## src/rtl/sdram_txn_scheduler_if.sv

```systemverilog
// Shared AHB-Lite request bus seen by the scheduler and by both
// slaves (golden SDRAM model and DUV).
interface sdram_txn_scheduler_if;
  logic [31:0] HADDR;
  logic [1:0]  HTRANS;
  logic        HWRITE;
  logic [31:0] HWDATA;
  logic        golden_HREADY;
  logic        duv_HREADY;
  logic [31:0] golden_HRDATA;
  logic [31:0] duv_HRDATA;

  modport master (
    output HADDR, HTRANS, HWRITE, HWDATA,
    input  golden_HREADY, duv_HREADY,
    input  golden_HRDATA, duv_HRDATA
  );

  modport slave (
    input  HADDR, HTRANS, HWRITE, HWDATA,
    output golden_HREADY, duv_HREADY,
    output golden_HRDATA, duv_HRDATA
  );
endinterface

```

## src/rtl/sdram_txn_scheduler.sv

```systemverilog
// Write pass then read-back pass over NUM_TXN words, comparing golden vs DUV.
// Optional STOP_ON_ERR_EN: finish at the first read mismatch.
module sdram_txn_scheduler #(
  parameter int          NUM_TXN   = 16,
  parameter logic [31:0] BASE_ADDR = 32'h0000_0000,
  parameter int          TIMEOUT   = 255
) (
  input  logic                         clk,
  input  logic                         reset,
  input  logic                         start,
  sdram_txn_scheduler_if.master        bus,
  output logic                         busy,
  output logic                         done,
  output logic                         timeout,
  output logic                         cmp_valid,
  output logic [31:0]                  cmp_golden,
  output logic [31:0]                  cmp_duv,
  output logic [15:0]                  err_count
);

  typedef enum logic [2:0] {
    S_IDLE,
    S_ADDR,
    S_DATA,
    S_CHECK,
    S_DONE
  } state_t;

  localparam logic [1:0]  T_IDLE = 2'b00;
  localparam logic [1:0]  T_NSEQ = 2'b10;
  localparam logic [15:0] LAST   = 16'(NUM_TXN - 1);
  localparam logic [15:0] TMAX   = 16'(TIMEOUT - 1);

`ifdef STOP_ON_ERR_EN
  localparam bit STOP = 1'b1;
`else
  localparam bit STOP = 1'b0;
`endif

  state_t      state;
  logic [15:0] idx;
  logic        pass;
  logic [15:0] wcnt;
  logic        gflag;
  logic        dflag;

  logic        last;
  logic [15:0] idx_nx;
  logic [31:0] addr_nx;
  logic        both_rdy;
  logic        g_ok;
  logic        d_ok;
  logic        mismatch;

  assign last     = (idx == LAST);
  assign idx_nx   = last ? 16'd0 : idx + 16'd1;
  assign addr_nx  = BASE_ADDR + {14'd0, idx_nx, 2'b00};
  assign both_rdy = bus.golden_HREADY & bus.duv_HREADY;
  assign g_ok     = gflag | bus.golden_HREADY;
  assign d_ok     = dflag | bus.duv_HREADY;
  // X/Z on either captured word counts as a mismatch
  assign mismatch = (cmp_golden !== cmp_duv);

  always_ff @(posedge clk or posedge reset) begin
    if (reset) begin
      state      <= S_IDLE;
      idx        <= '0;
      pass       <= 1'b0;
      wcnt       <= '0;
      gflag      <= 1'b0;
      dflag      <= 1'b0;
      bus.HADDR  <= '0;
      bus.HTRANS <= T_IDLE;
      bus.HWRITE <= 1'b0;
      bus.HWDATA <= '0;
      busy       <= 1'b0;
      done       <= 1'b0;
      timeout    <= 1'b0;
      cmp_valid  <= 1'b0;
      cmp_golden <= '0;
      cmp_duv    <= '0;
      err_count  <= '0;
    end else begin
      cmp_valid <= 1'b0;
      unique case (state)
        S_IDLE, S_DONE: begin
          if (start) begin
            state      <= S_ADDR;
            idx        <= '0;
            pass       <= 1'b0;
            wcnt       <= '0;
            gflag      <= 1'b0;
            dflag      <= 1'b0;
            timeout    <= 1'b0;
            err_count  <= '0;
            bus.HADDR  <= BASE_ADDR;
            bus.HTRANS <= T_NSEQ;
            bus.HWRITE <= 1'b1;
            busy       <= 1'b1;
            done       <= 1'b0;
          end
        end
        S_ADDR: begin
          if (both_rdy) begin
            state      <= S_DATA;
            wcnt       <= '0;
            bus.HTRANS <= T_IDLE;
            bus.HWRITE <= 1'b0;
            bus.HWDATA <= pass ? 32'd0 : {~idx, idx};
          end else if (wcnt == TMAX) begin
            state      <= S_DONE;
            timeout    <= 1'b1;
            busy       <= 1'b0;
            done       <= 1'b1;
            bus.HTRANS <= T_IDLE;
            bus.HWRITE <= 1'b0;
          end else begin
            wcnt <= wcnt + 16'd1;
          end
        end
        S_DATA: begin
          // each side completes on its own; first capture is kept
          if (!gflag && bus.golden_HREADY) begin
            gflag      <= 1'b1;
            cmp_golden <= bus.golden_HRDATA;
          end
          if (!dflag && bus.duv_HREADY) begin
            dflag   <= 1'b1;
            cmp_duv <= bus.duv_HRDATA;
          end
          if (g_ok && d_ok) begin
            gflag      <= 1'b0;
            dflag      <= 1'b0;
            wcnt       <= '0;
            bus.HWDATA <= '0;
            if (pass) begin
              state     <= S_CHECK;
              cmp_valid <= 1'b1;
            end else begin
              state      <= S_ADDR;
              idx        <= idx_nx;
              pass       <= last;
              bus.HADDR  <= addr_nx;
              bus.HTRANS <= T_NSEQ;
              bus.HWRITE <= ~last;
            end
          end else if (wcnt == TMAX) begin
            state      <= S_DONE;
            timeout    <= 1'b1;
            busy       <= 1'b0;
            done       <= 1'b1;
            gflag      <= 1'b0;
            dflag      <= 1'b0;
            bus.HWDATA <= '0;
          end else begin
            wcnt <= wcnt + 16'd1;
          end
        end
        S_CHECK: begin
          if (mismatch && err_count != 16'hFFFF)
            err_count <= err_count + 16'd1;
          if (last || (STOP && mismatch)) begin
            state <= S_DONE;
            busy  <= 1'b0;
            done  <= 1'b1;
          end else begin
            state      <= S_ADDR;
            idx        <= idx_nx;
            wcnt       <= '0;
            bus.HADDR  <= addr_nx;
            bus.HTRANS <= T_NSEQ;
            bus.HWRITE <= 1'b0;
          end
        end
        default: state <= S_IDLE;
      endcase
    end
  end

endmodule

```

## src/flat_wrapper.sv

```systemverilog
// flat-port wrapper written by rule: the top's interface ports become plain ports
module sdram_txn_scheduler_flat 
#(
  parameter int          NUM_TXN   = 16,
  parameter logic [31:0] BASE_ADDR = 32'h0000_0000,
  parameter int          TIMEOUT   = 255
)
  (clk, reset, start, busy, done, timeout, cmp_valid, cmp_golden, cmp_duv, err_count, bus_HADDR, bus_HTRANS, bus_HWRITE, bus_HWDATA, bus_golden_HREADY, bus_duv_HREADY, bus_golden_HRDATA, bus_duv_HRDATA);
  sdram_txn_scheduler_if bus_i ();
  input  logic clk;
  input  logic reset;
  input  logic start;
  output logic busy;
  output logic done;
  output logic timeout;
  output logic cmp_valid;
  output logic [31:0] cmp_golden;
  output logic [31:0] cmp_duv;
  output logic [15:0] err_count;
  output wire logic [$bits(bus_i.HADDR)-1:0] bus_HADDR;
  output wire logic [$bits(bus_i.HTRANS)-1:0] bus_HTRANS;
  output wire logic [$bits(bus_i.HWRITE)-1:0] bus_HWRITE;
  output wire logic [$bits(bus_i.HWDATA)-1:0] bus_HWDATA;
  input wire logic [$bits(bus_i.golden_HREADY)-1:0] bus_golden_HREADY;
  input wire logic [$bits(bus_i.duv_HREADY)-1:0] bus_duv_HREADY;
  input wire logic [$bits(bus_i.golden_HRDATA)-1:0] bus_golden_HRDATA;
  input wire logic [$bits(bus_i.duv_HRDATA)-1:0] bus_duv_HRDATA;
  assign bus_HADDR = bus_i.HADDR;
  assign bus_HTRANS = bus_i.HTRANS;
  assign bus_HWRITE = bus_i.HWRITE;
  assign bus_HWDATA = bus_i.HWDATA;
  assign bus_i.golden_HREADY = bus_golden_HREADY;
  assign bus_i.duv_HREADY = bus_duv_HREADY;
  assign bus_i.golden_HRDATA = bus_golden_HRDATA;
  assign bus_i.duv_HRDATA = bus_duv_HRDATA;
  sdram_txn_scheduler #(.NUM_TXN(NUM_TXN), .BASE_ADDR(BASE_ADDR), .TIMEOUT(TIMEOUT)) u_core (.clk(clk), .reset(reset), .start(start), .bus(bus_i), .busy(busy), .done(done), .timeout(timeout), .cmp_valid(cmp_valid), .cmp_golden(cmp_golden), .cmp_duv(cmp_duv), .err_count(err_count));
endmodule
```

## config.mk

```make
export PLATFORM = ihp-sg13g2
export DESIGN_NAME = sdram_txn_scheduler_flat
export DESIGN_NICKNAME = d
export VERILOG_FILES = /design/src/rtl/sdram_txn_scheduler_if.sv /design/src/rtl/sdram_txn_scheduler.sv /design/src/flat_wrapper.sv
export SDC_FILE = /design/constraint.sdc
export NUM_CORES = 1
export LEC_CHECK = 0
export BUFFER_PORTS_ARGS = -buffer_cell sg13g2_buf_2
export CORE_UTILIZATION = 43
export DETAILED_ROUTE_END_ITERATION = 8
export GPL_ROUTABILITY_DRIVEN = 0
export PLACE_DENSITY = 0.67
export SLEW_MARGIN = 5
export SYNTH_ARGS = -nofsm -noshare
export SYNTH_HDL_FRONTEND = slang
export SYNTH_SLANG_ARGS = --single-unit
```

## constraint.sdc

```tcl
create_clock -name clk -period 11.26 [get_ports clk]
set_input_delay 2.252 -clock clk [delete_from_list [all_inputs] [get_ports clk]]
set_output_delay 2.252 -clock clk [all_outputs]
set_load 0.01 [all_outputs]
```

[Yosys cells after proc, flatten, opt, wreduce, memory -nomap -nowiden]
Cells that the tools add are included.
Storage, ports and cells
  word-level logic and storage cells: 145
  bits of input ports: 69
  bits in registers: 189
  output and inout port bits: 151
Operators by class
  equality and inequality tests: 21
  muxes and demuxes: 73
  bitwise gates (word level): 5
  reduce and logical (&&, ||, !) cells: 26
  add/subtract/negate cells: 3
Operators by type and width (count)
  32-bit two-way mux: 8
  16-bit two-way mux: 10
  32-bit case mux with 3 select lines: 1
  16-bit case mux with 4 select lines: 1
  32-bit case mux with 2 select lines: 1
  16-bit by 1-bit adder with 16-bit output, second input constant: 3
  16-bit case mux with 3 select lines: 1
  32-bit !== test: 1
  16-bit case mux with 2 select lines: 1
  1-bit two-way mux: 29
  3-bit AND reduction: 6
  16-bit by 4-bit equality test with 1-bit output, second input constant: 1
  16-bit by 8-bit equality test with 1-bit output, second input constant: 1
  16-bit != test, second input constant: 1
  16-bit inverter: 1
  3-bit two-way mux: 5
  2-bit two-way mux: 7
  1-bit case mux with 4 select lines: 3
  3-bit case mux with 4 select lines: 1
  2-bit != test, second input constant: 5
  5-bit AND reduction: 2
  2-bit by 1-bit != test with 1-bit output, second input constant: 4
  4-bit by 1-bit != test with 1-bit output, second input constant: 2
  2-bit case mux with 4 select lines: 1
  other kinds (19): 32

[Longest topological paths before layout]
Gate-level depths: netlist of run 1.
  word-level depth: 6
  depth in mapped cells: 9
  gate-level depth less buffers: 6

[Worst setup path after synthesis of run 1]
No wires, ideal clock.
  path kind: input to register
  start: input bus_duv_HREADY
  end: register, netlist name u_core.bus.HWDATA[0]
  stages: 8
  path buffers: 3
  path slack: 8.049 ns
  arrival: 3.089 ns
  required time: 11.138 ns
  cell sequence: nor2_1 -> or2_2 -> buf_4 -> and3_1 -> buf_4 -> a21oi_2 -> buf_8 -> mux2_1
Between the ends
  longest elaborated chain between the ends: 4
  elaborated cells between the ends (all ways): 8
  classes of those cells: 2 x eq/ne; 2 x mux; 2 x bitwise; 2 x reduce/logical
Ends and longest elaborated chain
  from (decl): RTL line flat_wrapper.sv:25  | input wire logic [$bits(bus_i.duv_HREADY)-1:0] bus_duv_HREADY;
  1-bit bitwise OR: RTL line sdram_txn_scheduler.sv:60  | assign d_ok = dflag | bus.duv_HREADY;
  1-bit logical AND: RTL line sdram_txn_scheduler.sv:131  | if (g_ok && d_ok) begin
  3-bit by 1-bit != test with 1-bit output (no line) or 32-bit two-way mux (tied branches)
  3-bit AND reduction (no line) or 32-bit case mux with 2 select lines (tied branches)
Parallel ways exist; a longest one is shown, timed or not.
A chain may end at the register's enable or synchronous reset.

[Final worst setup path of run 1]
  start: input bus_duv_HREADY
  end: register, netlist name u_core.bus.HWDATA[3]
Between the ends
  longest elaborated chain between the ends: 4
  elaborated cells between the ends (all ways): 8
  classes of those cells: 2 x eq/ne; 2 x mux; 2 x bitwise; 2 x reduce/logical
Ends and longest elaborated chain (RTL line)
  1-bit bitwise OR: sdram_txn_scheduler.sv:60
  1-bit logical AND: sdram_txn_scheduler.sv:131
  3-bit by 1-bit != test with 1-bit output (no line) or 32-bit two-way mux (tied branches)
  3-bit AND reduction (no line) or 32-bit case mux with 2 select lines (tied branches)
Parallel ways exist; a longest one is shown, timed or not.

==> flow_metrics.env, run 1 <==
export IMPL_drc=0
export IMPL_routedWlPerCell_microns=30.4
export IMPL_synth_cells=739
export IMPL_crit_arrival_ns=3.80
export IMPL_holdCritPathClass="flip-flop to flip-flop"
export IMPL_post_cts_resized=0
export IMPL_start_util_pct=43.5
export IMPL_power_static_leakage_nw=1100
export IMPL_finalSetupViolations=0
export IMPL_diodes=0
export IMPL_hold_depth=2
export IMPL_outcome="finished, violations left"
export IMPL_finish_utilization_pct=52.9
export IMPL_drv_fanout=1
export IMPL_layout_commonest_cell="buf_2"
export IMPL_row_count=48
export IMPL_grt_first_pass_wirelength_mm=46.4
export IMPL_fp_coreArea_sq_um=33100
export IMPL_tritoncts="built"
export IMPL_gr_total_overflow=0
export IMPL_worst_r2r_path_depth=9
export IMPL_crit_required_ns=11.50
export IMPL_path_cells="buf_2, nor2_1, or2_2, and3_1, a21oi_2, buf_1, buf_1, buf_1, mux2_1"
export IMPL_num_nets_final=1072
export IMPL_path_clk_slew_ns=0.03
export IMPL_drive_gt1_share_pct=26.6
export IMPL_routed_wirelength_mm=30.6
export IMPL_rrSetupSlack_ns=8.80
export IMPL_slew_violations=0
export IMPL_ios=220
export IMPL_vias=6176
export IMPL_avgSynthCellArea_sq_um=19.5
export IMPL_fp_dieH_microns=218
export IMPL_vdd_ir_drop_max_v=0.00251
export IMPL_seq_area_frac_synth_pct=53.1
export IMPL_yosys_most_used_dff="dfrbpq_1"
export IMPL_end_kind="flip-flop"
export IMPL_fin_crit_sh_pct=31.6
export IMPL_relSlewSlack_pct=81.7
export IMPL_syn_area_sq_um=14400
export IMPL_grt_max_degree=17
export IMPL_dr_pass1_iters=5
export IMPL_maxCapViolCount=0
export IMPL_fmax_mhz=281
export IMPL_grt_util_metal3_pct=13.0
export IMPL_die_w_microns=218
export IMPL_hold_violations=0
export IMPL_grt_util_metal4_pct=0
export IMPL_grt_pass1_vias=6443
export IMPL_power_total_mw=2.14
export IMPL_slowest_delay_ns=0.25
export IMPL_via_per_inst=6.15
export IMPL_dpl_cell_area_sq_um=16000
export IMPL_critical_path_slowest_cell="buf_1"
export IMPL_io_buffers=202
export IMPL_hold_buffers=0
export IMPL_final_area_sq_um=17500
export IMPL_dieArea_sq_um=47500
export IMPL_final_antenna_net_count=0
export IMPL_tap_cells=0
export IMPL_cts_path_max_buffers=3
export IMPL_final_cell_mix="buf_2, dfrbpq_1, mux2_1, nor2_1, buf_1"
export IMPL_violations="fanout limit"
export IMPL_fin_setup_tns_ns=0
export IMPL_insertion_delay_ns=0.36
export IMPL_ys_warn_count=1
export IMPL_fin_skew_ns=0.00525
export IMPL_busiest_layer="Metal2"
export IMPL_use_metal2_pct=21.7
export IMPL_worstPathMaxFanout=8
export IMPL_synth_distinct_cells=39
export IMPL_rsz0062_at_grt="no"
export IMPL_gr_usage_all_layers_pct=8.44
export IMPL_drt_iter0_drc=338
export IMPL_area_delta_synth_final_pct=21.5
export IMPL_clkSinkCount=156
export IMPL_synth_seq_cells=156
export IMPL_cts_inserted_buffers=49
export IMPL_fin_crit_ns=3.56
export IMPL_cpMostUsedCell="buf_1"
export IMPL_critical_path_class="primary input to flip-flop"
export IMPL_htree_levels=5
export IMPL_antenna_found_initial=0
export IMPL_postCtsSetupBuffers=0
export IMPL_cts_root_buf="buf_8"
export IMPL_powerDensity_nw_per_um2=122
export IMPL_worst_slew_pin_slew_ns=0.458
export IMPL_critPathLaunchType="primary input"
export IMPL_dpl_hpwl_mm=23.7
metal layers:
layer | wire length, microns | vias to the layer above
Metal3 | 13200 | 113
Metal5 | 0 | -
Metal2 | 16700 | 2873
Metal4 | 708 | 0
Metal1 | - | 3190
power by group:
group	internal, mW	total (mW)	switching (mW)
sequential	0.961	1.05	0.0885
combinational	0.251	0.486	0.234
clock	0.422	0.608	0.186
total	1.63	2.14	0.508
metrics by stage:
stage | instances | hold WS [ns] | setup WS (ns)
global route | 1005 | 0.306 | 7.58
floorplan | 755 | 0.272 | 6.14
global placement | 952 | 0.281 | 7.36
detailed placement | 952 | 0.290 | 7.32
CTS | 1005 | 0.293 | 7.71
finish | 1005 | 0.292 | 7.70
sequential cells by signal (all words and copies together), names as in the netlist:
register	flops
u_core.cmp_valid	1
u_core.cmp_duv	32
u_core.done	1
u_core.busy	1
u_core.cmp_golden	32
u_core.timeout	1
u_core.bus.HWDATA	32
u_core.bus.HADDR	16
u_core.state	3
u_core.bus.HWRITE	1
u_core.pass	1
u_core.err_count	16
u_core.dflag	1
u_core.wcnt	16
u_core.gflag	1
u_core.bus.HTRANS	1
critical path: cells and delay by family:
kind / cells / cell delay [ns]
AOI/OAI and AO/OA: 1 / 0.19
buffers and inverters: 4 / 0.78
muxes: 1 / 0.21
and+or+nand+nor: 3 / 0.36
path summary, 6_finish.rpt:
kind	end	start
hold reg to reg	u_core.done$_DFFE_PP0P_	u_core.done$_DFFE_PP0P_
max in group asynchronous	u_core.cmp_golden[31]$_DFFE_PP0P_	reset
min in group asynchronous	u_core.cmp_golden[25]$_DFFE_PP0P_	reset
setup / recovery	u_core.bus.HWDATA[3]$_DFFE_PP0P_	bus_duv_HREADY
setup reg to reg	u_core.bus.HWDATA[3]$_DFFE_PP0P_	u_core.wcnt[4]$_DFFE_PP0P_
hold / removal	u_core.done$_DFFE_PP0P_	u_core.done$_DFFE_PP0P_
cell type report:
cell class,instances,area [sq um]
multi-input cells,487,5770
clock buffers,49,1500
inverters,25,136
flip-flops and latches,156,7640
fillers,1785,15600
clock inverters,4,21.8
tie cells,17,123
repair buffers,267,2300
kinds of logic after synthesis:
| kind of cell | count (synthesis) | share of synthesized area (%) |
|---|---|---|
| compound gates | 85 | 5.89 |
| other cells | 1 | 0.0504 |
| buf+inv | 95 | 6.83 |
| flops | 156 | 53.1 |
| mux | 108 | 13.6 |
| simple gates | 252 | 16.3 |
| xor+xnor | 42 | 4.23 |
cell usage after synthesis (5+ instances only):
master	count	area (sq um)
a21oi_1	22	200
o21ai_1	44	399
a21o_1	8	102
nand4_1	19	207
buf_1	33	240
nor2_1	68	494
nand2b_1	7	63.5
nand2_1	29	210
nand3_1	31	281
buf_4	10	145
buf_2	12	109
nor4_1	21	229
buf_8	15	354
inv_1	25	136
xnor2_1	9	131
and4_1	5	72.6
dfrbpq_1	156	7640
mux2_1	106	1920
and2_1	27	245
or4_1	8	116
a221oi_1	7	102
xor2_1	33	479
nor3_1	8	72.6
(Power assumes the default switching activity.)
==> inputs of run 2 (changes only) <==
ABC_AREA = 1   (was default)
PLACE_DENSITY = 0.68   (was 0.67)
clock period = 3.6 ns   (was 11.26 ns; I/O delays follow)
==> run 2 against run 1 <==
The flow still finishes with violations (fanout limit). Highest routed layer unchanged. Hold slack improved by 0.00088 ns. Critical endpoint is now u_core.err_count[6]$_DFFE_PP0P_. Design area decreased by 3.4%. Total power increased to 3.1 times the previous value. Worst setup slack got worse by 6.4 ns. Clock skew increased by 0.024 ns.
==> flow_metrics.env, run 2 <==
export IMPL_synth_comb_area_leader="simple AND/OR/NAND/NOR gates"
export IMPL_fillers=1712
export IMPL_start_util_pct=43.8
export IMPL_routed_wirelength_mm=29.3
export IMPL_maxCapViolCount=0
export IMPL_fin_setup_tns_ns=0
export IMPL_synth_cells=760
export IMPL_antenna_found_initial=0
export IMPL_synth_compound_area_share_pct=6.56
export IMPL_synth_area_leader_cell="dfrbpq_1"
export IMPL_outcome="finished, violations left"
export IMPL_routedWlPerCell_microns=28.0
export IMPL_synth_xor_area_share_pct=3.36
export IMPL_dieArea_sq_um=44700
export IMPL_drv_fanout=1
export IMPL_final_antenna_net_count=0
export IMPL_gr_usage_all_layers_pct=8.72
export IMPL_cts_root_buf="buf_8"
export IMPL_area_delta_synth_final_pct=26.4
export IMPL_drive_gt1_share_pct=26.9
export IMPL_wl_metal2_mm=16.6
export IMPL_relSlewSlack_pct=82.4
export IMPL_fmax_mhz=442
export IMPL_fp_dieH_microns=211
export IMPL_cts_path_max_buffers=3
export IMPL_top_regs="u_core.bus.HWDATA x32, u_core.cmp_duv x32, u_core.cmp_golden x32"
export IMPL_avgSynthCellArea_sq_um=17.6
export IMPL_violations="fanout limit"
export IMPL_final_cell_mix="buf_2, dfrbpq_1, inv_1, mux2_1, nor2_1"
export IMPL_grt_max_degree=17
export IMPL_fin_crit_sh_pct=62.9
export IMPL_holdCritPathClass="flip-flop to flip-flop"
export IMPL_yosysMostFrequentCell="dfrbpq_1"
export IMPL_rsz0062_at_grt="no"
export IMPL_tap_cells=0
export IMPL_htree_levels=5
export IMPL_ys_warn_count=1
export IMPL_critPathLaunchType="flip-flop"
export IMPL_gr_total_overflow=0
export IMPL_dr_pass1_iters=4
export IMPL_diodes=0
export IMPL_syn_area_sq_um=13400
export IMPL_fp_coreArea_sq_um=30500
export IMPL_seqCellArea_sq_um=7640
export IMPL_multi_input_area_sq_um=4780
export IMPL_ios=220
export IMPL_dpl_cell_area_sq_um=15400
export IMPL_synthTopCellsByCount="dfrbpq_1, inv_1, mux2_1"
export IMPL_crit_arrival_ns=2.53
export IMPL_via_per_inst=5.79
export IMPL_worst_r2r_path_depth=12
export IMPL_post_cts_resized=0
export IMPL_finalSetupViolations=0
export IMPL_dr_wl_metal3_mm=12.3
export IMPL_vdd_ir_drop_max_v=0.00498
export IMPL_power_static_leakage_nw=957
export IMPL_synthMuxAreaShare_pct=8.68
export IMPL_synth_simple_area_share_pct=17.2
export IMPL_dr_wl_metal4_microns=371
export IMPL_critical_path_class="flip-flop to flip-flop"
export IMPL_hold_violations=0
export IMPL_clkSinkCount=156
export IMPL_grt_first_pass_wirelength_mm=44.6
export IMPL_num_nets_final=1110
export IMPL_end_kind="flip-flop"
export IMPL_synth_seq_cells=156
export IMPL_cts_inserted_buffers=49
export IMPL_io_buffers=202
export IMPL_netlist_area_leader_share_pct=57.1
export IMPL_hold_depth=1
export IMPL_vias=6040
export IMPL_die_w_microns=211
export IMPL_synth_distinct_cells=29
export IMPL_drc=0
export IMPL_worst_slew_pin_slew_ns=0.442
export IMPL_slew_violations=0
export IMPL_fin_crit_ns=2.26
export IMPL_fin_skew_ns=0.0291
export IMPL_insertion_delay_ns=0.38
export IMPL_synth_area_leaders="dfrbpq_1, mux2_1, inv_1"
export IMPL_path_clk_slew_ns=0.03
export IMPL_drt_iter0_drc=227
export IMPL_seq_area_frac_synth_pct=57.1
export IMPL_final_area_sq_um=16900
export IMPL_powerDensity_nw_per_um2=397
export IMPL_crit_required_ns=3.87
export IMPL_dpl_hpwl_mm=23.0
export IMPL_layout_commonest_cell="buf_2"
export IMPL_tritoncts="built"
export IMPL_postCtsSetupBuffers=0
export IMPL_row_count=46
export IMPL_grt_pass1_vias=6271
export IMPL_yosys_most_used_dff="dfrbpq_1"
export IMPL_hold_buffers=0
export IMPL_worstPathMaxFanout=8
## run 2: final timing paths
kind,startpoint,to,slack [ns]
min reg2reg,u_core.wcnt[15]$_DFFE_PP0P_,u_core.wcnt[15]$_DFFE_PP0P_,0.29
max,u_core.err_count[0]$_DFFE_PP0P_,u_core.err_count[6]$_DFFE_PP0P_,1.34
max in group asynchronous,reset,u_core.state[1]$_DFFE_PP0P_,2.08
min,u_core.wcnt[15]$_DFFE_PP0P_,u_core.wcnt[15]$_DFFE_PP0P_,0.29
min in group asynchronous,reset,u_core.cmp_golden[6]$_DFFE_PP0P_,0.88
max reg2reg,u_core.err_count[0]$_DFFE_PP0P_,u_core.err_count[6]$_DFFE_PP0P_,1.34
## run 2: kinds of logic after synthesis
kind of cell	Yosys count
compound gates	94
xor+xnor	31
buf+inv	153
flops	156
mux	64
other cells	1
simple gates	261
## run 2: per-layer routing
metal | up-vias | part of all wire (%) | GRT usage, %
Metal5 | - | 0 | 0
Metal4 | 0 | 1.3 | 0
Metal3 | 68 | 42 | 13.1
Metal2 | 2804 | 57 | 22.9
Metal1 | 3168 | - | -
## run 2: critical path, stage by stage (launching register included)
cell	delay [ns]
dfrbpq_1	0.22
nand2_2	0.08
nor3_2	0.13
nand4_1	0.23
nor3_2	0.18
nand4_1	0.22
nor3_2	0.22
nand3_1	0.15
nand3_1	0.15
buf_1	0.19
buf_1	0.20
nand3_1	0.13
nand2_2	0.05
## run 2: power breakdown
part           internal, mW  switching [mW]
logic                 0.695           0.801
registers              3.06           0.243
clock network          1.32           0.592
total                  5.08            1.64
## run 2: cell type report
| class | count | area share (%) |
|---|---|---|
| flip-flops and latches | 156 | 45.2 |
| clock inverters | 4 | 0.129 |
| multi-input cells | 450 | 28.3 |
| repair buffers | 258 | 13.2 |
| inverters | 109 | 3.52 |
| clock buffers | 49 | 8.89 |
| tie cells | 17 | 0.730 |
## run 2: metrics by stage
stage | setup WS (ns) | util [%] | hold WS [ns] | instances | power, mW
detailed placement | 1.21 | 50.4 | 0.287 | 990 | 4.83
CTS | 1.32 | 55.4 | 0.296 | 1043 | 6.75
floorplan | 0.0159 | - | 0.262 | 776 | 4.19
global route | 1.09 | 55.4 | 0.304 | 1043 | 7.03
global placement | 1.27 | 50.4 | 0.287 | 990 | 4.81
finish | 1.34 | 55.4 | 0.293 | 1043 | 6.71
==> inputs of run 3 (changes only) <==
ABC_AREA = 0   (was 1)
PLACE_DENSITY = 0.67   (was 0.68)
clock period = 2.1 ns   (was 3.6 ns; I/O delays follow)
==> run 3 against run 2 <==
The flow still finishes with violations (fanout limit). Utilization shrank 2.2 points. Total power up 71%. Register-to-register slack worse by 1.0 ns. Combinational power is 76% higher. Critical path depth shrank 5. Critical path type unchanged.
==> flow_metrics.env, run 3 (synthesized netlist as in run 1, its figures left out) <==
export IMPL_dr_wl_metal4_microns=691
export IMPL_power_static_leakage_nw=1090
export IMPL_outcome="finished, violations left"
export IMPL_ios=220
export IMPL_row_count=48
export IMPL_top_layer="Metal5"
export IMPL_vdd_ir_drop_max_v=0.0135
export IMPL_fin_crit_ns=1.80
export IMPL_drv_fanout=1
export IMPL_critical_path_class="flip-flop to flip-flop"
export IMPL_crit_start="u_core.bus.HADDR[13]$_DFFE_PP0P_"
export IMPL_grt_max_degree=17
export IMPL_routed_wirelength_mm=30.9
export IMPL_area_delta_synth_final_pct=22.1
export IMPL_post_cts_resized=0
export IMPL_dpl_hpwl_mm=24.1
export IMPL_dr_pass1_iters=4
export IMPL_powerDensity_nw_per_um2=654
export IMPL_dp_cells=963
export IMPL_start_util_pct=43.5
export IMPL_final_antenna_net_count=0
export IMPL_via_per_inst=6.14
export IMPL_routedWlPerCell_microns=30.4
export IMPL_worst_slew_pin_slew_ns=0.374
export IMPL_rsz0062_at_grt="no"
export IMPL_worst_r2r_path_depth=7
export IMPL_io_buffers=202
export IMPL_fp_dieH_microns=218
export IMPL_fp_coreArea_sq_um=33100
export IMPL_dr_wl_metal3_mm=13.1
export IMPL_diodes=0
export IMPL_antenna_found_initial=0
export IMPL_final_cell_mix="buf_2, dfrbpq_1, mux2_1, buf_1, nor2_1"
export IMPL_cts_path_max_buffers=3
export IMPL_maxCapViolCount=0
export IMPL_clkSinkCount=156
export IMPL_cts_inserted_buffers=49
export IMPL_cts_root_buf="buf_8"
export IMPL_hold_violations=0
export IMPL_r2r_start="u_core.bus.HADDR[13]$_DFFE_PP0P_"
export IMPL_crit_arrival_ns=2.04
export IMPL_violations="fanout limit"
export IMPL_wl_metal2_mm=17.1
export IMPL_top_regs="u_core.bus.HWDATA x32, u_core.cmp_duv x32, u_core.cmp_golden x32"
export IMPL_hold_buffers=0
export IMPL_drt_iter0_drc=325
export IMPL_insertion_delay_ns=0.37
export IMPL_end_kind="flip-flop"
export IMPL_layout_commonest_cell="buf_2"
export IMPL_fin_skew_ns=0.00901
export IMPL_hold_depth=2
export IMPL_path_clk_slew_ns=0.03
export IMPL_hp_start="bus_golden_HRDATA[10]"
export IMPL_relSlewSlack_pct=85.1
export IMPL_vias=6239
export IMPL_dieArea_sq_um=47500
export IMPL_fin_setup_tns_ns=0
export IMPL_grt_pass1_vias=6546
export IMPL_r2r_end="u_core.wcnt[15]$_DFFE_PP0P_"
export IMPL_gr_usage_all_layers_pct=8.54
export IMPL_finalSetupViolations=0
export IMPL_fmax_mhz=555
export IMPL_instances_no_fill=1016
export IMPL_tritoncts="built"
export IMPL_fin_crit_sh_pct=85.8
export IMPL_worstPathMaxFanout=7
export IMPL_critPathLaunchType="flip-flop"
export IMPL_crit_required_ns=2.34
export IMPL_min_to="u_core.cmp_golden[10]$_DFFE_PP0P_"
export IMPL_grt_first_pass_wirelength_mm=47.1
export IMPL_gr_total_overflow=0
export IMPL_drive_gt1_share_pct=26.8
export IMPL_holdCritPathClass="primary input to flip-flop"
export IMPL_num_nets_final=1083
export IMPL_htree_levels=5
export IMPL_rrSetupSlack_ns=0.30
export IMPL_slew_violations=0
export IMPL_postCtsSetupBuffers=0
export IMPL_drc=0
export IMPL_die_w_microns=218
export IMPL_tap_cells=0
[run 3: cell types whose count changed in the layout (fill, tap and decap cells not counted), moves of 12 or more]
cell	change
and2_1	+26
buf_1	+17
inv_1	-84
mux2_1	+42
nand2_1	-24
nand2_2	-20
nand3_1	-25
nor3_1	-21
nor4_1	+12
[run 3: cell type report]
class                   count  area [sq um]
repair buffers            278          2390
tie cells                  17           123
multi-input cells         487          5770
fillers                  1800         15500
inverters                  25           138
clock buffers              49          1500
flip-flops and latches    156          7640
clock inverters             4          21.8
[run 3: worst max path at each step]
stage	to	slack [ns]	cells after the start
final	u_core.wcnt[15]$_DFFE_PP0P_	0.30	7
after global routing	u_core.wcnt[15]$_DFFE_PP0P_	0.07	7
after CTS	u_core.wcnt[15]$_DFFE_PP0P_	0.30	7
after detailed placement	u_core.wcnt[13]$_DFFE_PP0P_	0.33	7
after global placement	u_core.wcnt[13]$_DFFE_PP0P_	0.45	7
after floorplan	u_core.bus.HADDR[10]$_DFFE_PP0P_	0.12	1
[run 3: worst max-delay path, cell delays in order, from the launching register on]
cell and delay [ns]:
dfrbpq_1 0.24, nor4_1 0.31, nand4_1 0.32, o21ai_1 0.30
buf_1 0.25, nor4_1 0.10, xnor2_1 0.10, nor2_1 0.06
[run 3: layer usage]
layer / up-vias / global-route usage (%)
Metal2: 2908 / 21.9
Metal4: 6 / 0
Metal3: 115 / 13.2
Metal5: - / 0
Metal1: 3210 / -
[run 3: per-stage QoR]
step | total power [mW] | cell area (sq um) | utilization (%) | hold slack (ns) | setup slack, ns
2_1_floorplan | 7.32 | 14500 | - | 0.272 | 0.118
3_3_place_gp | 8.25 | 16100 | 48.5 | 0.291 | 0.445
3_5_place_dp | 8.28 | 16100 | 48.5 | 0.305 | 0.334
4_1_cts | 11.6 | 17600 | 53.2 | 0.212 | 0.297
5_1_grt | 12.0 | 17600 | 53.2 | 0.203 | 0.0707
6_report | 11.5 | 17600 | 53.2 | 0.240 | 0.298
[run 3: power by group]
part	internal, mW	total, mW	switching, mW
Combinational	1.36	2.64	1.28
Clock	2.26	3.27	1.00
Sequential	5.15	5.60	0.447
